===== src/rtl/game_flow_pkg.sv =====
// ----------------------------------------------------------------------------
// game_flow_pkg
//   Shared definitions for the game flow sequencer: screen/state encodings,
//   the all-ones colour constant and the per-channel dimming helper used for
//   the pause screen.
// ----------------------------------------------------------------------------
package game_flow_pkg;

   // Screen encodings are visible on the screen output, so values are fixed.
   typedef enum logic [1:0] {
      ST_START = 2'd0,
      ST_PLAY  = 2'd1,
      ST_OVER  = 2'd2,
      ST_PAUSE = 2'd3
   } state_t;

   // Widest colour the helpers handle; callers zero-extend and truncate.
   localparam int MAX_COLOR_W = 48;

   localparam logic [MAX_COLOR_W-1:0] WHITE = '1;

   // Halve every RGB channel: shift the whole word right by one, then clear
   // each channel MSB so no bit leaks in from the neighbouring channel.
   function automatic logic [MAX_COLOR_W-1:0] dim_colour(
      input logic [MAX_COLOR_W-1:0] c,
      input int                     chan_w
   );
      logic [MAX_COLOR_W-1:0] r;
      r = c >> 1;
      for (int i = 0; i < MAX_COLOR_W; i++) begin
         if ((i % chan_w) == (chan_w - 1)) r[i] = 1'b0;
      end
      return r;
   endfunction

endpackage


===== src/rtl/game_flow_ctrl_if.sv =====
// ----------------------------------------------------------------------------
// game_flow_ctrl_if
//   Bundles the sequencer's button, pixel and status signals.
//   master : stimulus side (buttons, game_over, x/y, per-screen colours out;
//            screen, level, play_en, game_restart, colour_out in)
//   slave  : game_flow_ctrl side (mirror of master)
// ----------------------------------------------------------------------------
interface game_flow_ctrl_if
   import game_flow_pkg::*;
#(
   parameter int LVL_W   = 2,
   parameter int COLOR_W = 12,
   parameter int XY_W    = 10
);
   logic               sel_btn;
   logic               next_btn;
   logic               pause_btn;
   logic               game_over;
   logic [XY_W-1:0]    x;
   logic [XY_W-1:0]    y;
   logic [COLOR_W-1:0] colour_start;
   logic [COLOR_W-1:0] colour_play;
   logic [COLOR_W-1:0] colour_over;
   state_t             screen;
   logic [LVL_W-1:0]   level;
   logic               play_en;
   logic               game_restart;
   logic [COLOR_W-1:0] colour_out;

   modport master (
      output sel_btn, next_btn, pause_btn, game_over, x, y,
             colour_start, colour_play, colour_over,
      input  screen, level, play_en, game_restart, colour_out
   );

   modport slave (
      input  sel_btn, next_btn, pause_btn, game_over, x, y,
             colour_start, colour_play, colour_over,
      output screen, level, play_en, game_restart, colour_out
   );
endinterface


===== src/rtl/game_flow_ctrl_btn_edge.sv =====
// ----------------------------------------------------------------------------
// btn_edge
//   Rising-edge detector for one debounced button level.
//   clk, reset : clock, asynchronous active-high reset
//   i_btn      : debounced button level
//   o_rise     : high for the cycle where i_btn is 1 and was 0 last cycle
//   History resets to 1 so a button held through reset gives no edge.
// ----------------------------------------------------------------------------
module btn_edge (
   input  logic clk,
   input  logic reset,
   input  logic i_btn,
   output logic o_rise
);
   logic r_prev;

   always_ff @(posedge clk or posedge reset) begin
      if (reset) r_prev <= 1'b1;
      else       r_prev <= i_btn;
   end

   assign o_rise = i_btn & ~r_prev;
endmodule


===== src/rtl/game_flow_ctrl.sv =====
// ----------------------------------------------------------------------------
// game_flow_ctrl
//   Top-level game sequencer: START (level menu) / PLAY / PAUSE / OVER.
//   clk, reset : clock, asynchronous active-high reset
//   bus        : game_flow_ctrl_if.slave
//                in : sel_btn, next_btn, pause_btn, game_over, x, y,
//                     colour_start, colour_play, colour_over
//                out: screen, level, play_en, game_restart, colour_out
//   Button edges are ignored for a guard window after each state change;
//   OVER returns to START on select or after OVER_TIMEOUT cycles (0 = never).
// ----------------------------------------------------------------------------
module game_flow_ctrl
   import game_flow_pkg::*;
#(
   parameter int NUM_LEVELS   = 3,
   parameter int LVL_W        = 2,
   parameter int COLOR_W      = 12,
   parameter int XY_W         = 10,
   parameter int BOX_X0       = 250,
   parameter int BOX_Y0       = 200,
   parameter int BOX_SIZE     = 8,
   parameter int BOX_PITCH    = 32,
   parameter int GUARD_CYC    = 1000,
   parameter int OVER_TIMEOUT = 500000000
) (
   input  logic           clk,
   input  logic           reset,
   game_flow_ctrl_if.slave bus
);
   localparam int GUARD_W = (GUARD_CYC > 1)    ? $clog2(GUARD_CYC)    : 1;
   localparam int OVER_W  = (OVER_TIMEOUT > 1) ? $clog2(OVER_TIMEOUT) : 1;
   localparam int HIT_N   = 2 ** LVL_W;

   state_t             r_state, w_next;
   logic [LVL_W-1:0]   r_level;
   logic [GUARD_W-1:0] r_guard;
   logic [OVER_W-1:0]  r_over_cnt;
   logic               r_restart, r_play_en;
   logic               w_sel_raw, w_nbtn_raw, w_pause_raw;
   logic               w_sel_rise, w_nbtn_rise, w_pause_rise;
   logic               w_guard_on, w_timeout;
   logic [HIT_N-1:0]   w_hit;
   logic [31:0]        w_x32, w_y32;
   logic [COLOR_W-1:0] w_dim, w_colour;

   btn_edge u_sel_edge   (.clk(clk), .reset(reset), .i_btn(bus.sel_btn),   .o_rise(w_sel_raw));
   btn_edge u_next_edge  (.clk(clk), .reset(reset), .i_btn(bus.next_btn),  .o_rise(w_nbtn_raw));
   btn_edge u_pause_edge (.clk(clk), .reset(reset), .i_btn(bus.pause_btn), .o_rise(w_pause_raw));

   // Edge history keeps tracking during the guard; only the edges are masked.
   assign w_guard_on   = (r_guard != '0);
   assign w_sel_rise   = w_sel_raw   & ~w_guard_on;
   assign w_nbtn_rise  = w_nbtn_raw  & ~w_guard_on;
   assign w_pause_rise = w_pause_raw & ~w_guard_on;
   assign w_timeout    = (OVER_TIMEOUT != 0) && (r_over_cnt == OVER_W'(OVER_TIMEOUT - 1));

   always_ff @(posedge clk or posedge reset) begin
      if (reset) r_state <= ST_START;
      else       r_state <= w_next;
   end

   always_comb begin
      w_next = r_state;
      case (r_state)
         ST_START: if (w_sel_rise) w_next = ST_PLAY;
         ST_PLAY: begin
            if (bus.game_over)      w_next = ST_OVER;
            else if (w_pause_rise)  w_next = ST_PAUSE;
         end
         ST_PAUSE: begin
            if (w_pause_rise)       w_next = ST_PLAY;
            else if (w_sel_rise)    w_next = ST_START;
         end
         ST_OVER: if (w_sel_rise || w_timeout) w_next = ST_START;
         default: w_next = ST_START;
      endcase
   end

   always_ff @(posedge clk or posedge reset) begin
      if (reset) begin
         r_level    <= '0;
         r_guard    <= '0;
         r_over_cnt <= '0;
         r_restart  <= 1'b0;
         r_play_en  <= 1'b0;
      end else begin
         r_restart <= (r_state == ST_START) && (w_next == ST_PLAY);
         r_play_en <= (w_next == ST_PLAY);
         // Select wins over next in the same cycle, so level holds then.
         if ((r_state == ST_START) && !w_sel_rise && w_nbtn_rise)
            r_level <= (r_level == LVL_W'(NUM_LEVELS - 1)) ? '0 : r_level + LVL_W'(1);
         if (w_next != r_state)
            r_guard <= (GUARD_CYC == 0) ? '0 : GUARD_W'(GUARD_CYC - 1);
         else if (w_guard_on)
            r_guard <= r_guard - GUARD_W'(1);
         if ((r_state == ST_OVER) && (w_next == ST_OVER))
            r_over_cnt <= r_over_cnt + OVER_W'(1);
         else
            r_over_cnt <= '0;
      end
   end

   // 32-bit compares: boxes lying past the coordinate range never match.
   assign w_x32 = 32'(bus.x);
   assign w_y32 = 32'(bus.y);

   generate
      for (genvar gi = 0; gi < HIT_N; gi++) begin : g_box
         if (gi < NUM_LEVELS) begin : g_real
            localparam int Y0 = BOX_Y0 + gi * BOX_PITCH;
            assign w_hit[gi] = (w_x32 >= 32'(BOX_X0)) && (w_x32 <= 32'(BOX_X0 + BOX_SIZE - 1)) &&
                               (w_y32 >= 32'(Y0))     && (w_y32 <= 32'(Y0 + BOX_SIZE - 1));
         end else begin : g_pad
            assign w_hit[gi] = 1'b0;
         end
      end
   endgenerate

   assign w_dim = COLOR_W'(dim_colour(MAX_COLOR_W'(bus.colour_play), COLOR_W / 3));

   always_comb begin
      w_colour = bus.colour_start;
      case (r_state)
         ST_START: if (|w_hit) w_colour = w_hit[r_level] ? COLOR_W'(WHITE) : '0;
         ST_PLAY:  w_colour = bus.colour_play;
         ST_OVER:  w_colour = bus.colour_over;
         ST_PAUSE: w_colour = w_dim;
         default:  w_colour = bus.colour_start;
      endcase
   end

   assign bus.screen       = r_state;
   assign bus.level        = r_level;
   assign bus.play_en      = r_play_en;
   assign bus.game_restart = r_restart;
   assign bus.colour_out   = w_colour;
endmodule


===== src/flat_wrapper.sv =====
// flat-port wrapper written by rule: the top's interface ports become plain ports
module game_flow_ctrl_flat import game_flow_pkg::*;
#(
   parameter int NUM_LEVELS   = 3,
   parameter int LVL_W        = 2,
   parameter int COLOR_W      = 12,
   parameter int XY_W         = 10,
   parameter int BOX_X0       = 250,
   parameter int BOX_Y0       = 200,
   parameter int BOX_SIZE     = 8,
   parameter int BOX_PITCH    = 32,
   parameter int GUARD_CYC    = 1000,
   parameter int OVER_TIMEOUT = 500000000
)
  (clk, reset, bus_sel_btn, bus_next_btn, bus_pause_btn, bus_game_over, bus_x, bus_y, bus_colour_start, bus_colour_play, bus_colour_over, bus_screen, bus_level, bus_play_en, bus_game_restart, bus_colour_out);
  game_flow_ctrl_if #(.LVL_W(LVL_W), .COLOR_W(COLOR_W), .XY_W(XY_W)) bus_i ();
  input  logic clk;
  input  logic reset;
  input wire logic [$bits(bus_i.sel_btn)-1:0] bus_sel_btn;
  input wire logic [$bits(bus_i.next_btn)-1:0] bus_next_btn;
  input wire logic [$bits(bus_i.pause_btn)-1:0] bus_pause_btn;
  input wire logic [$bits(bus_i.game_over)-1:0] bus_game_over;
  input wire logic [$bits(bus_i.x)-1:0] bus_x;
  input wire logic [$bits(bus_i.y)-1:0] bus_y;
  input wire logic [$bits(bus_i.colour_start)-1:0] bus_colour_start;
  input wire logic [$bits(bus_i.colour_play)-1:0] bus_colour_play;
  input wire logic [$bits(bus_i.colour_over)-1:0] bus_colour_over;
  output wire logic [$bits(bus_i.screen)-1:0] bus_screen;
  output wire logic [$bits(bus_i.level)-1:0] bus_level;
  output wire logic [$bits(bus_i.play_en)-1:0] bus_play_en;
  output wire logic [$bits(bus_i.game_restart)-1:0] bus_game_restart;
  output wire logic [$bits(bus_i.colour_out)-1:0] bus_colour_out;
  assign bus_i.sel_btn = bus_sel_btn;
  assign bus_i.next_btn = bus_next_btn;
  assign bus_i.pause_btn = bus_pause_btn;
  assign bus_i.game_over = bus_game_over;
  assign bus_i.x = bus_x;
  assign bus_i.y = bus_y;
  assign bus_i.colour_start = bus_colour_start;
  assign bus_i.colour_play = bus_colour_play;
  assign bus_i.colour_over = bus_colour_over;
  assign bus_screen = bus_i.screen;
  assign bus_level = bus_i.level;
  assign bus_play_en = bus_i.play_en;
  assign bus_game_restart = bus_i.game_restart;
  assign bus_colour_out = bus_i.colour_out;
  game_flow_ctrl #(.NUM_LEVELS(NUM_LEVELS), .LVL_W(LVL_W), .COLOR_W(COLOR_W), .XY_W(XY_W), .BOX_X0(BOX_X0), .BOX_Y0(BOX_Y0), .BOX_SIZE(BOX_SIZE), .BOX_PITCH(BOX_PITCH), .GUARD_CYC(GUARD_CYC), .OVER_TIMEOUT(OVER_TIMEOUT)) u_core (.clk(clk), .reset(reset), .bus(bus_i));
endmodule

===== config.mk =====
export PLATFORM = asap7
export DESIGN_NAME = game_flow_ctrl_flat
export DESIGN_NICKNAME = d
export VERILOG_FILES = /design/src/rtl/game_flow_pkg.sv /design/src/rtl/game_flow_ctrl_if.sv /design/src/rtl/game_flow_ctrl_btn_edge.sv /design/src/rtl/game_flow_ctrl.sv /design/src/flat_wrapper.sv
export SDC_FILE = /design/constraint.sdc
export NUM_CORES = 1
export LEC_CHECK = 0
export BUFFER_PORTS_ARGS = -buffer_cell BUFx3_ASAP7_75t_R
export CAP_MARGIN = 20
export CORE_UTILIZATION = 55
export CORNER = BC
export DETAILED_ROUTE_END_ITERATION = 10
export PLACE_DENSITY = 0.79
export SYNTH_ARGS = -nofsm -noshare
export SYNTH_HDL_FRONTEND = slang
export SYNTH_SLANG_ARGS = --single-unit

===== constraint.sdc =====
# times in ps, capacitances in fF
create_clock -name clk -period 390 [get_ports clk]
set_input_delay 19.5 -clock clk [delete_from_list [all_inputs] [get_ports clk]]
set_output_delay 19.5 -clock clk [all_outputs]
set_load 0.5 [all_outputs]

==> results of run 1 <==
[cell families (layout without fill, tap and decap cells)]
| family | count (synthesis) | in the layout | synth area share |
|---|---|---|---|
| AO/OA/AOI/OAI | 52 | 52 | 0.138 |
| XOR/XNOR | 14 | 14 | 0.0516 |
| buffers and inverters | 34 | 118 | 0.0459 |
| flip-flops | 48 | 48 | 0.418 |
| other | 1 | 48 | 0.00101 |
| AND/OR/NAND/NOR | 160 | 160 | 0.345 |
[final cells by class]
cell class | instances | area [um^2] | area share
Inverter | 22 | 0.962 | 0.0176
Tap cell | 64 | 1.87 | 0.0341
Sequential cell | 48 | 18.2 | 0.332
Multi-Input combinational cell | 226 | 23.3 | 0.424
Timing Repair Buffer | 88 | 7.55 | 0.138
Clock inverter | 1 | 0.102 | 0.00186
Tie cell | 48 | 2.10 | 0.0383
Clock buffer | 7 | 0.773 | 0.0141
[power by group]
part           leakage [nW]  switching, mW  internal, mW
Combinational          24.4         0.0185        0.0261
Clock                 0.680         0.0622        0.0490
Sequential             5.12       0.000392         0.114
Total                  30.2         0.0812         0.189
[stage by stage]
step	area (um^2)	worst slack, ps	hold WS, ps	instances	utilization
detailed placement	53.2	110	20.9	486	0.695
finish	54.8	101	2.98	504	0.716
CTS	54.8	102	1.33	504	0.716
global route	54.8	92.2	1.67	504	0.716
floorplan	45.5	130	9.53	356	-
global placement	53.2	111	20.8	486	0.695
[worst max path at each step]
stage                         startpoint                     to  slack [ps]  cells after the start
floorplan           u_core.r_over_cnt[0]  u_core.r_over_cnt[28]         130                      7
global placement    u_core.r_over_cnt[0]      u_core.r_guard[5]         111                      5
detailed placement  u_core.r_over_cnt[0]      u_core.r_guard[1]         110                      5
CTS                 u_core.r_over_cnt[0]      u_core.r_guard[0]         102                      5
global route        u_core.r_over_cnt[0]      u_core.r_guard[0]          92                      5
finish              u_core.r_over_cnt[0]      u_core.r_guard[2]         101                      5
[state kept, by name, indices dropped and copies added, names as in the netlist]
name / count
u_core.bus.level: 2
u_core.u_next_edge.r_prev: 1
u_core.bus.game_restart: 1
u_core.bus.play_en: 1
u_core.u_sel_edge.r_prev: 1
u_core.u_pause_edge.r_prev: 1
u_core.r_over_cnt: 29
u_core.bus.screen: 2
u_core.r_guard: 10
[cells in the final DEF, fill, tap and decap left out, types with 8 or more instances in the layout]
cell type and count:
XOR2x2 9, INVx1 22, AND2x2 25, AND3x1 27
BUFx3 78, OR4x1 13, OA211x2 8, OAI21x1 11
DFFASRHQNx1 48, OR3x1 14, OA21x2 10, OR2x2 17
TIEHIx1 48, AO21x1 9, NAND2x1 32, BUFx2 15
[routing by layer]
layer | wire (um) | global-route usage | up-vias
M7 | 0 | 0 | -
M6 | 0 | 0 | 0
M5 | 32 | 0.0264 | 0
M4 | 78 | 0.0164 | 34
M3 | 397 | 0.165 | 216
M2 | 363 | 0.225 | 1849
M1 | - | - | 1302
[worst register-to-register path, stage delays in order (launching register included)]
cell and delay (ps):
DFFASRHQNx1 58, OR5x2 49, OR4x1 47, OA21x2 51, OA211x2 49, NAND2x1 19
[what timing repair did]
action / 4_1_cts / 5_1_grt
hold buffers: 10 / 0
setup endpoints to repair: 0 / 0
endpoints found under the hold margin: 18 / 0
==> results.sh, run 1 <==
export IMPL_p_leak_nw=30.2
export IMPL_post_route_period_util=0.741
export IMPL_min_to="u_core.u_sel_edge.r_prev"
export IMPL_hp_class="input pin to flop"
export IMPL_root_buffer="BUFx2"
export IMPL_avgSynthCellArea_um2=0.141
export IMPL_gr_total_overflow=0
export IMPL_grt_pass1_wl_um=1400
export IMPL_seq_area_frac_synth=0.418
export IMPL_power_density_nw_per_um2=4930
export IMPL_synth_top_area_share=0.418
export IMPL_max_slew_worst_pin_slew_ps=109
export IMPL_track_usage=0.0882
export IMPL_cts_setup_buffers=0
export IMPL_ant_nets=0
export IMPL_cp_arrival_ps=316
export IMPL_yosysWarnings=1
export IMPL_nFillCells=457
export IMPL_std_cell_rows=32
export IMPL_die_w_um=10.9
export IMPL_die_h_um=10.9
export IMPL_total_power_uw=270
export IMPL_whs_path_depth=3
export IMPL_peakVddDrop_mv=2.18
export IMPL_clk_pin_slew_worst_paths_ps=34
export IMPL_start_util=0.568
export IMPL_r2r_end="u_core.r_guard[2]"
export IMPL_syn_area_um2=43.5
export IMPL_drt_initial_drc_count=94
export IMPL_n_antenna_cell=0
export IMPL_grt_max_degree=33
export IMPL_post_cts_resized=0
export IMPL_postSynthRegisterBits=48
export IMPL_crit_path_cell_trace="OR5x2 > OR4x1 > OA21x2 > OA211x2 > NAND2x1"
export IMPL_syn_inst=309
export IMPL_clk_latency_ps=43
export IMPL_fin_setup_tns_ps=0
export IMPL_post_drt_wl_per_cell_um=1.73
export IMPL_synth_most_common_cell="DFFASRHQNx1"
export IMPL_cp_top_family="simple AND/OR/NAND/NOR gates"
export IMPL_r2r_start="u_core.r_over_cnt[0]"
export IMPL_finalHoldViolations=0
export IMPL_hold_start="bus_sel_btn"
export IMPL_status="complete, no violations"
export IMPL_layout_drive_gt1_share=0.414
export IMPL_slew_viol_final=0
export IMPL_slowest_stage="DFFASRHQNx1"
export IMPL_fmax_ghz=3.46
export IMPL_slowest_delay_ps=58
export IMPL_clock_skew_final_ps=6.00
export IMPL_cts_tree="built"
export IMPL_setup_viol_count_final=0
export IMPL_relSlewSlack=0.660
export IMPL_drcViolationCount=0
export IMPL_clock_path_buffers=2
export IMPL_io_buffers=75
export IMPL_clock_sinks=48
export IMPL_gp_congestion=0.570
export IMPL_synthArstFlopShare=1.00
export IMPL_cts_inserted_buffers=5
export IMPL_setup_worst_path_class="flop to flop"
export IMPL_finalNetCount=501
export IMPL_reg2reg_depth=5
export IMPL_via_per_inst=6.75
export IMPL_finalCriticalPeriod_ps=289
export IMPL_yosys_top_cells_area="DFFASRHQNx1 42%, NAND2x1 6.4%, AND3x1 5.4%, AND2x2 5.0%, OR2x2 3.4%"
export IMPL_yosysUniqueCellTypes=36
export IMPL_synth_flop_cell="DFFASRHQNx1"
export IMPL_syn2layout_area_growth_pct=26.0
export IMPL_drv_cap=0
export IMPL_rsz0062_at_grt="false"
export IMPL_coreArea_um2=76.5
export IMPL_crit_buf_inv=0
export IMPL_synth_commonest_cells="48 x DFFASRHQNx1, 32 x NAND2x1, 27 x AND3x1"
export IMPL_vias=3401
export IMPL_grt_pass1_vias=3112
export IMPL_synth_area_leader_cell="DFFASRHQNx1"
export IMPL_r2r_slack_ps=101
export IMPL_post_dp_hpwl_um=667
export IMPL_crit_path_start_kind="flop"
export IMPL_cp_max_fo=28
export IMPL_critPathCaptureType="flop"
export IMPL_drt_wl_total_um=871
export IMPL_h_tree_depth=2
export IMPL_dieArea_um2=119
export IMPL_ioPinCount=80
export IMPL_first_pass_iters=4
export IMPL_worstPathRequired_ps=417
(Power assumes the default switching activity.)
==> inputs of run 2 (changes only) <==
Clock period 390 ps to 270 ps, I/O delays scaled along.
==> run 2 against run 1 <==
Effect of this change: fmax rose by 12%; global-route usage rose by 0.62 points; critical path depth rose by 1; clock skew rose by 0.11 ps; utilization rose by 0.74 points; combinational power rose by 46%; final cell count rose by 1.4%; via count fell by 0.15%; worst setup slack got worse by 90 ps; critical endpoint is now u_core.r_over_cnt[28]; largest power group unchanged.
==> results.sh, run 2 (synthesis gave the netlist of run 1 again) <==
export IMPL_status="complete, no violations"
export IMPL_slowest_stage="DFFASRHQNx1"
export IMPL_fin_setup_tns_ps=0
export IMPL_crit_path_cell_trace="OR5x2 > OR4x1 > OR3x2 > OR4x1 > XOR2x2 > AND2x4"
export IMPL_crit_buf_inv=0
export IMPL_grt_max_degree=46
export IMPL_via_per_inst=6.65
export IMPL_clock_sinks=48
export IMPL_switchingPower_uw=116
export IMPL_p_leak_nw=30.9
export IMPL_peakVddDrop_mv=3.26
export IMPL_hold_ws_ps=2.84
export IMPL_worstPathRequired_ps=301
export IMPL_post_drt_wl_per_cell_um=1.75
export IMPL_clock_path_buffers=2
export IMPL_p_seq_frac=0.424
export IMPL_r2r_end="u_core.r_over_cnt[28]"
export IMPL_reg2reg_depth=6
export IMPL_root_buffer="BUFx2"
export IMPL_p_comb_frac=0.168
export IMPL_dieArea_um2=119
export IMPL_gp_congestion=0.576
export IMPL_p_int_uw=273
export IMPL_hp_class="input pin to asynchronous set/reset pin"
export IMPL_cts_tree="built"
export IMPL_grt_pass1_wl_um=1490
export IMPL_std_cell_rows=32
export IMPL_switching_share=0.297
export IMPL_setup_worst_path_class="flop to flop"
export IMPL_io_buffers=75
export IMPL_ant_nets=0
export IMPL_power_frac_clock=0.408
export IMPL_post_route_period_util=0.959
export IMPL_crit_path_start_kind="flop"
export IMPL_slowest_delay_ps=54
export IMPL_post_dp_hpwl_um=694
export IMPL_h_tree_depth=2
export IMPL_r2r_start="u_core.r_over_cnt[2]"
export IMPL_cp_arrival_ps=290
export IMPL_ioPinCount=80
export IMPL_die_w_um=10.9
export IMPL_drt_wl_total_um=893
export IMPL_finalHoldViolations=0
export IMPL_postPlaceCellArea_um2=53.6
export IMPL_cts_inserted_buffers=5
export IMPL_layout_commonest_cell="BUFx3"
export IMPL_setup_viol_count_final=0
export IMPL_rsz0062_at_grt="false"
export IMPL_cp_top_family="simple AND/OR/NAND/NOR gates"
export IMPL_fmax_ghz=3.86
export IMPL_vias=3396
export IMPL_power_density_nw_per_um2=7020
export IMPL_drcViolationCount=0
export IMPL_first_pass_iters=3
export IMPL_finalCriticalPeriod_ps=259
export IMPL_layout_common_cells="82 x BUFx3, 48 x DFFASRHQNx1, 48 x TIEHIx1"
export IMPL_start_util=0.568
export IMPL_final_area_um2=55.4
export IMPL_post_cts_resized=0
export IMPL_cts_setup_buffers=0
export IMPL_die_h_um=10.9
export IMPL_clk_pin_slew_worst_paths_ps=34
export IMPL_coreArea_um2=76.5
export IMPL_drt_initial_drc_count=78
export IMPL_clock_skew_final_ps=6.11
export IMPL_top_regs="u_core.r_over_cnt: 29 flops, u_core.r_guard: 10 flops"
export IMPL_slew_viol_final=0
export IMPL_n_antenna_cell=0
export IMPL_drv_cap=0
export IMPL_grt_pass1_vias=3244
export IMPL_layout_drive_gt1_share=0.423
export IMPL_cp_max_fo=7
export IMPL_finalNetCount=508
export IMPL_max_slew_worst_pin_slew_ps=104
export IMPL_track_usage=0.0945
export IMPL_gr_total_overflow=0
export IMPL_largest_reg_flops=29
export IMPL_relSlewSlack=0.675
export IMPL_top_register="u_core.r_over_cnt"
export IMPL_r2r_slack_ps=11
export IMPL_worst_path_most_repeated_cell="OR4x1"
export IMPL_cts_hold_buf=13
export IMPL_critPathCaptureType="flop"
export IMPL_syn2layout_area_growth_pct=27.3
export IMPL_clk_latency_ps=43
[run 2: cell count changes in the layout (fill, tap and decap cells not counted), sizes merged]
cell  before  now
BUF       95  102
[run 2: worst min-delay path: stages]
cell	delay, ps
BUFx2	10
BUFx3	11
BUFx2	12
INVx1	7
BUFx2	16
[run 2: layout make-up]
class,instances,area [um^2]
tie,48,2.10
fill,438,21.1
sequential,48,18.2
multi-input combinational,226,23.3
timing repair buffer,95,8.12
clock inverter,1,0.102
inverter,22,0.962
tap,64,1.87
clock buffer,7,0.773
[run 2: worst max-delay path by stage]
stage          slack (ps)  depth (start not counted)                  from               endpoint
2_1_floorplan          10                          7  u_core.r_over_cnt[0]  u_core.r_over_cnt[28]
4_1_cts                14                          6  u_core.r_over_cnt[2]  u_core.r_over_cnt[28]
6_report               11                          6  u_core.r_over_cnt[2]  u_core.r_over_cnt[28]
3_5_place_dp           20                          6  u_core.r_over_cnt[2]  u_core.r_over_cnt[28]
3_3_place_gp           22                          6  u_core.r_over_cnt[2]  u_core.r_over_cnt[28]
5_1_grt                 6                          6  u_core.r_over_cnt[2]  u_core.r_over_cnt[28]
[run 2: power groups by stage]
| stage | logic (mW) | clock network [mW] | registers [mW] |
|---|---|---|---|
| after floorplan | 0.0264 | 0 | 0.170 |
| after global placement | 0.0601 | 0 | 0.170 |
| after detailed placement | 0.0605 | 0 | 0.170 |
| after CTS | 0.0648 | 0.161 | 0.165 |
| after global routing | 0.0684 | 0.166 | 0.165 |
| final | 0.0653 | 0.159 | 0.165 |
[run 2: stage by stage]
stage	std cells	utilization	worst slack [ps]	total power, mW
after floorplan	356	-	9.90	0.197
after global placement	490	0.700	22.2	0.230
after detailed placement	490	0.700	19.7	0.231
after CTS	511	0.724	13.5	0.390
after global routing	511	0.724	5.83	0.400
final	511	0.724	11.2	0.389
[run 2: per-layer routing]
metal	wire, um	share of wire	GRT usage	vias up
M1	-	-	-	1316
M2	350	0.39	0.231	1816
M3	430	0.48	0.184	225
M4	80	0.090	0.0197	39
M5	31	0.035	0.0264	0
M6	0	0	0	0
M7	0	0	0	-
==> inputs of run 3 (changes only) <==
Settings changed: PLACE_DENSITY 0.79 to 0.82.
==> run 3 against run 2 <==
Effect of this change: final cell count increased by 0.39%; largest cell class unchanged; global-route usage decreased by 0.34 points; flip-flop and latch count unchanged; fmax increased by 1.3%; critical path type unchanged; clock-buffer cell count unchanged.
==> results.sh, run 3 (synthesis gave the netlist of run 1 again) <==
export IMPL_wl_m4_um=95
export IMPL_grt_pass1_vias=3085
export IMPL_slew_viol_final=0
export IMPL_grt_pass1_wl_um=1440
export IMPL_dr_wl_m3_um=405
export IMPL_clk_latency_ps=43
export IMPL_top_regs="u_core.r_over_cnt: 29 flops, u_core.r_guard: 10 flops"
export IMPL_r2r_start="u_core.r_over_cnt[3]"
export IMPL_drt_wl_total_um=878
export IMPL_relSlewSlack=0.717
export IMPL_status="complete, no violations"
export IMPL_finalHoldViolations=0
export IMPL_drv_cap=0
export IMPL_ioPinCount=80
export IMPL_cp_arrival_ps=285
export IMPL_rsz0062_at_grt="false"
export IMPL_crit_path_start_kind="flop"
export IMPL_power_density_nw_per_um2=6980
export IMPL_top_register="u_core.r_over_cnt"
export IMPL_final_util=0.726
export IMPL_p_comb_frac=0.168
export IMPL_root_buffer="BUFx2"
export IMPL_layout_commonest_cell="BUFx3"
export IMPL_drcViolationCount=0
export IMPL_r2r_slack_ps=15
export IMPL_track_usage=0.0910
export IMPL_setup_worst_path_class="flop to flop"
export IMPL_clock_sinks=48
export IMPL_post_drt_wl_per_cell_um=1.71
export IMPL_postPlaceCellArea_um2=53.6
export IMPL_slowest_delay_ps=52
export IMPL_hp_class="input pin to asynchronous set/reset pin"
export IMPL_worstPathRequired_ps=300
export IMPL_worst_path_most_repeated_cell="OR4x1"
export IMPL_grt_max_degree=38
export IMPL_crit_buf_inv=0
export IMPL_vias=3435
export IMPL_finalNetCount=510
export IMPL_cp_max_fo=7
export IMPL_clock_skew_final_ps=5.56
export IMPL_p_seq_frac=0.425
export IMPL_setup_viol_count_final=0
export IMPL_via_per_inst=6.70
export IMPL_crit_path_cell_trace="OR5x2 > OR4x1 > OR3x2 > OR4x1 > XOR2x2 > AND2x4"
export IMPL_syn2layout_area_growth_pct=27.8
export IMPL_die_h_um=10.9
export IMPL_wl_m2_um=347
export IMPL_cts_inserted_buffers=5
export IMPL_coreArea_um2=76.5
export IMPL_post_route_period_util=0.946
export IMPL_switchingPower_uw=115
export IMPL_place_ws_ps=23.8
export IMPL_gp_congestion=0.574
export IMPL_switching_share=0.296
export IMPL_clock_path_buffers=2
export IMPL_post_dp_hpwl_um=674
export IMPL_layout_common_cells="85 x BUFx3, 48 x DFFASRHQNx1, 48 x TIEHIx1"
export IMPL_clk_pin_slew_worst_paths_ps=34
export IMPL_hold_ws_ps=5.96
export IMPL_largest_reg_flops=29
export IMPL_p_leak_nw=31.1
export IMPL_fin_cells=513
export IMPL_setup_slack_ps=14.6
export IMPL_finalCriticalPeriod_ps=255
export IMPL_peakVddDrop_mv=3.60
export IMPL_dpl_cell_count=490
export IMPL_final_area_um2=55.6
export IMPL_h_tree_depth=2
export IMPL_die_w_um=10.9
export IMPL_cp_top_family="simple AND/OR/NAND/NOR gates"
export IMPL_n_antenna_cell=0
export IMPL_std_cell_rows=32
export IMPL_power_frac_clock=0.407
export IMPL_drt_initial_drc_count=88
export IMPL_critPathCaptureType="flop"
export IMPL_first_pass_iters=4
export IMPL_io_buffers=75
export IMPL_total_power_uw=388
export IMPL_slowest_stage="DFFASRHQNx1"
export IMPL_ant_nets=0
export IMPL_r2r_end="u_core.r_over_cnt[28]"
export IMPL_fmax_ghz=3.91
export IMPL_layout_drive_gt1_share=0.425
export IMPL_start_util=0.568
export IMPL_gr_total_overflow=0
export IMPL_max_slew_worst_pin_slew_ps=90.6
export IMPL_p_int_uw=273
export IMPL_fin_setup_tns_ps=0
export IMPL_reg2reg_depth=6
export IMPL_dieArea_um2=119
export IMPL_cts_tree="built"
==> run 3: changes by cell type in the layout (fill, tap and decap cells not counted), sizes merged <==
cell,previous run,this run
BUF,102,104
==> run 3: worst reg2reg max path, stage by stage (launching register included) <==
cell         delay, ps
DFFASRHQNx1         52
OR5x2               45
OR4x1               35
OR3x2               35
OR4x1               35
XOR2x2              28
AND2x4              13
==> run 3: what timing repair did <==
item | 4_1_cts | 5_1_grt
setup buffers | 0 | 3
endpoints found under the setup margin | 0 | 3
endpoints found under the hold margin | 16 | 0
hold buffers | 12 | 0
resized for setup | 0 | 0
==> run 3: worst max path at each step <==
stage | slack [ps] | depth (start not counted) | endpoint | start
after floorplan | 10 | 7 | u_core.r_over_cnt[28] | u_core.r_over_cnt[0]
after CTS | 1 | 6 | bus_colour_out[3] | u_core.bus.screen[1]
after global routing | 11 | 6 | u_core.r_over_cnt[28] | u_core.r_over_cnt[2]
after global placement | 25 | 6 | u_core.r_over_cnt[28] | u_core.r_over_cnt[2]
after detailed placement | 24 | 6 | u_core.r_over_cnt[28] | u_core.r_over_cnt[3]
final | 15 | 6 | u_core.r_over_cnt[28] | u_core.r_over_cnt[3]
==> run 3: final cells by class <==
class | count | area, um^2
clock buffers | 7 | 0.773
clock inverters | 1 | 0.102
fillers | 430 | 21.0
inverters | 22 | 0.962
multi-input cells | 226 | 23.3
flip-flops and latches | 48 | 18.2
well taps | 64 | 1.87
tie cells | 48 | 2.10
repair buffers | 97 | 8.31
==> run 3: power by group through the flow <==
stage,combinational (mW),clock (mW),sequential [mW]
3_5_place_dp,0.0605,0,0.170
6_report,0.0650,0.158,0.165
5_1_grt,0.0679,0.166,0.165
3_3_place_gp,0.0602,0,0.170
2_1_floorplan,0.0264,0,0.170
4_1_cts,0.0645,0.160,0.165
==> run 3: layer usage <==
layer | up-vias | GRT usage | part of all wire
M7 | - | 0 | 0
M1 | 1320 | - | -
M4 | 37 | 0.0204 | 0.11
M5 | 0 | 0.0236 | 0.033
M2 | 1838 | 0.230 | 0.40
M6 | 0 | 0 | 0
M3 | 240 | 0.172 | 0.46
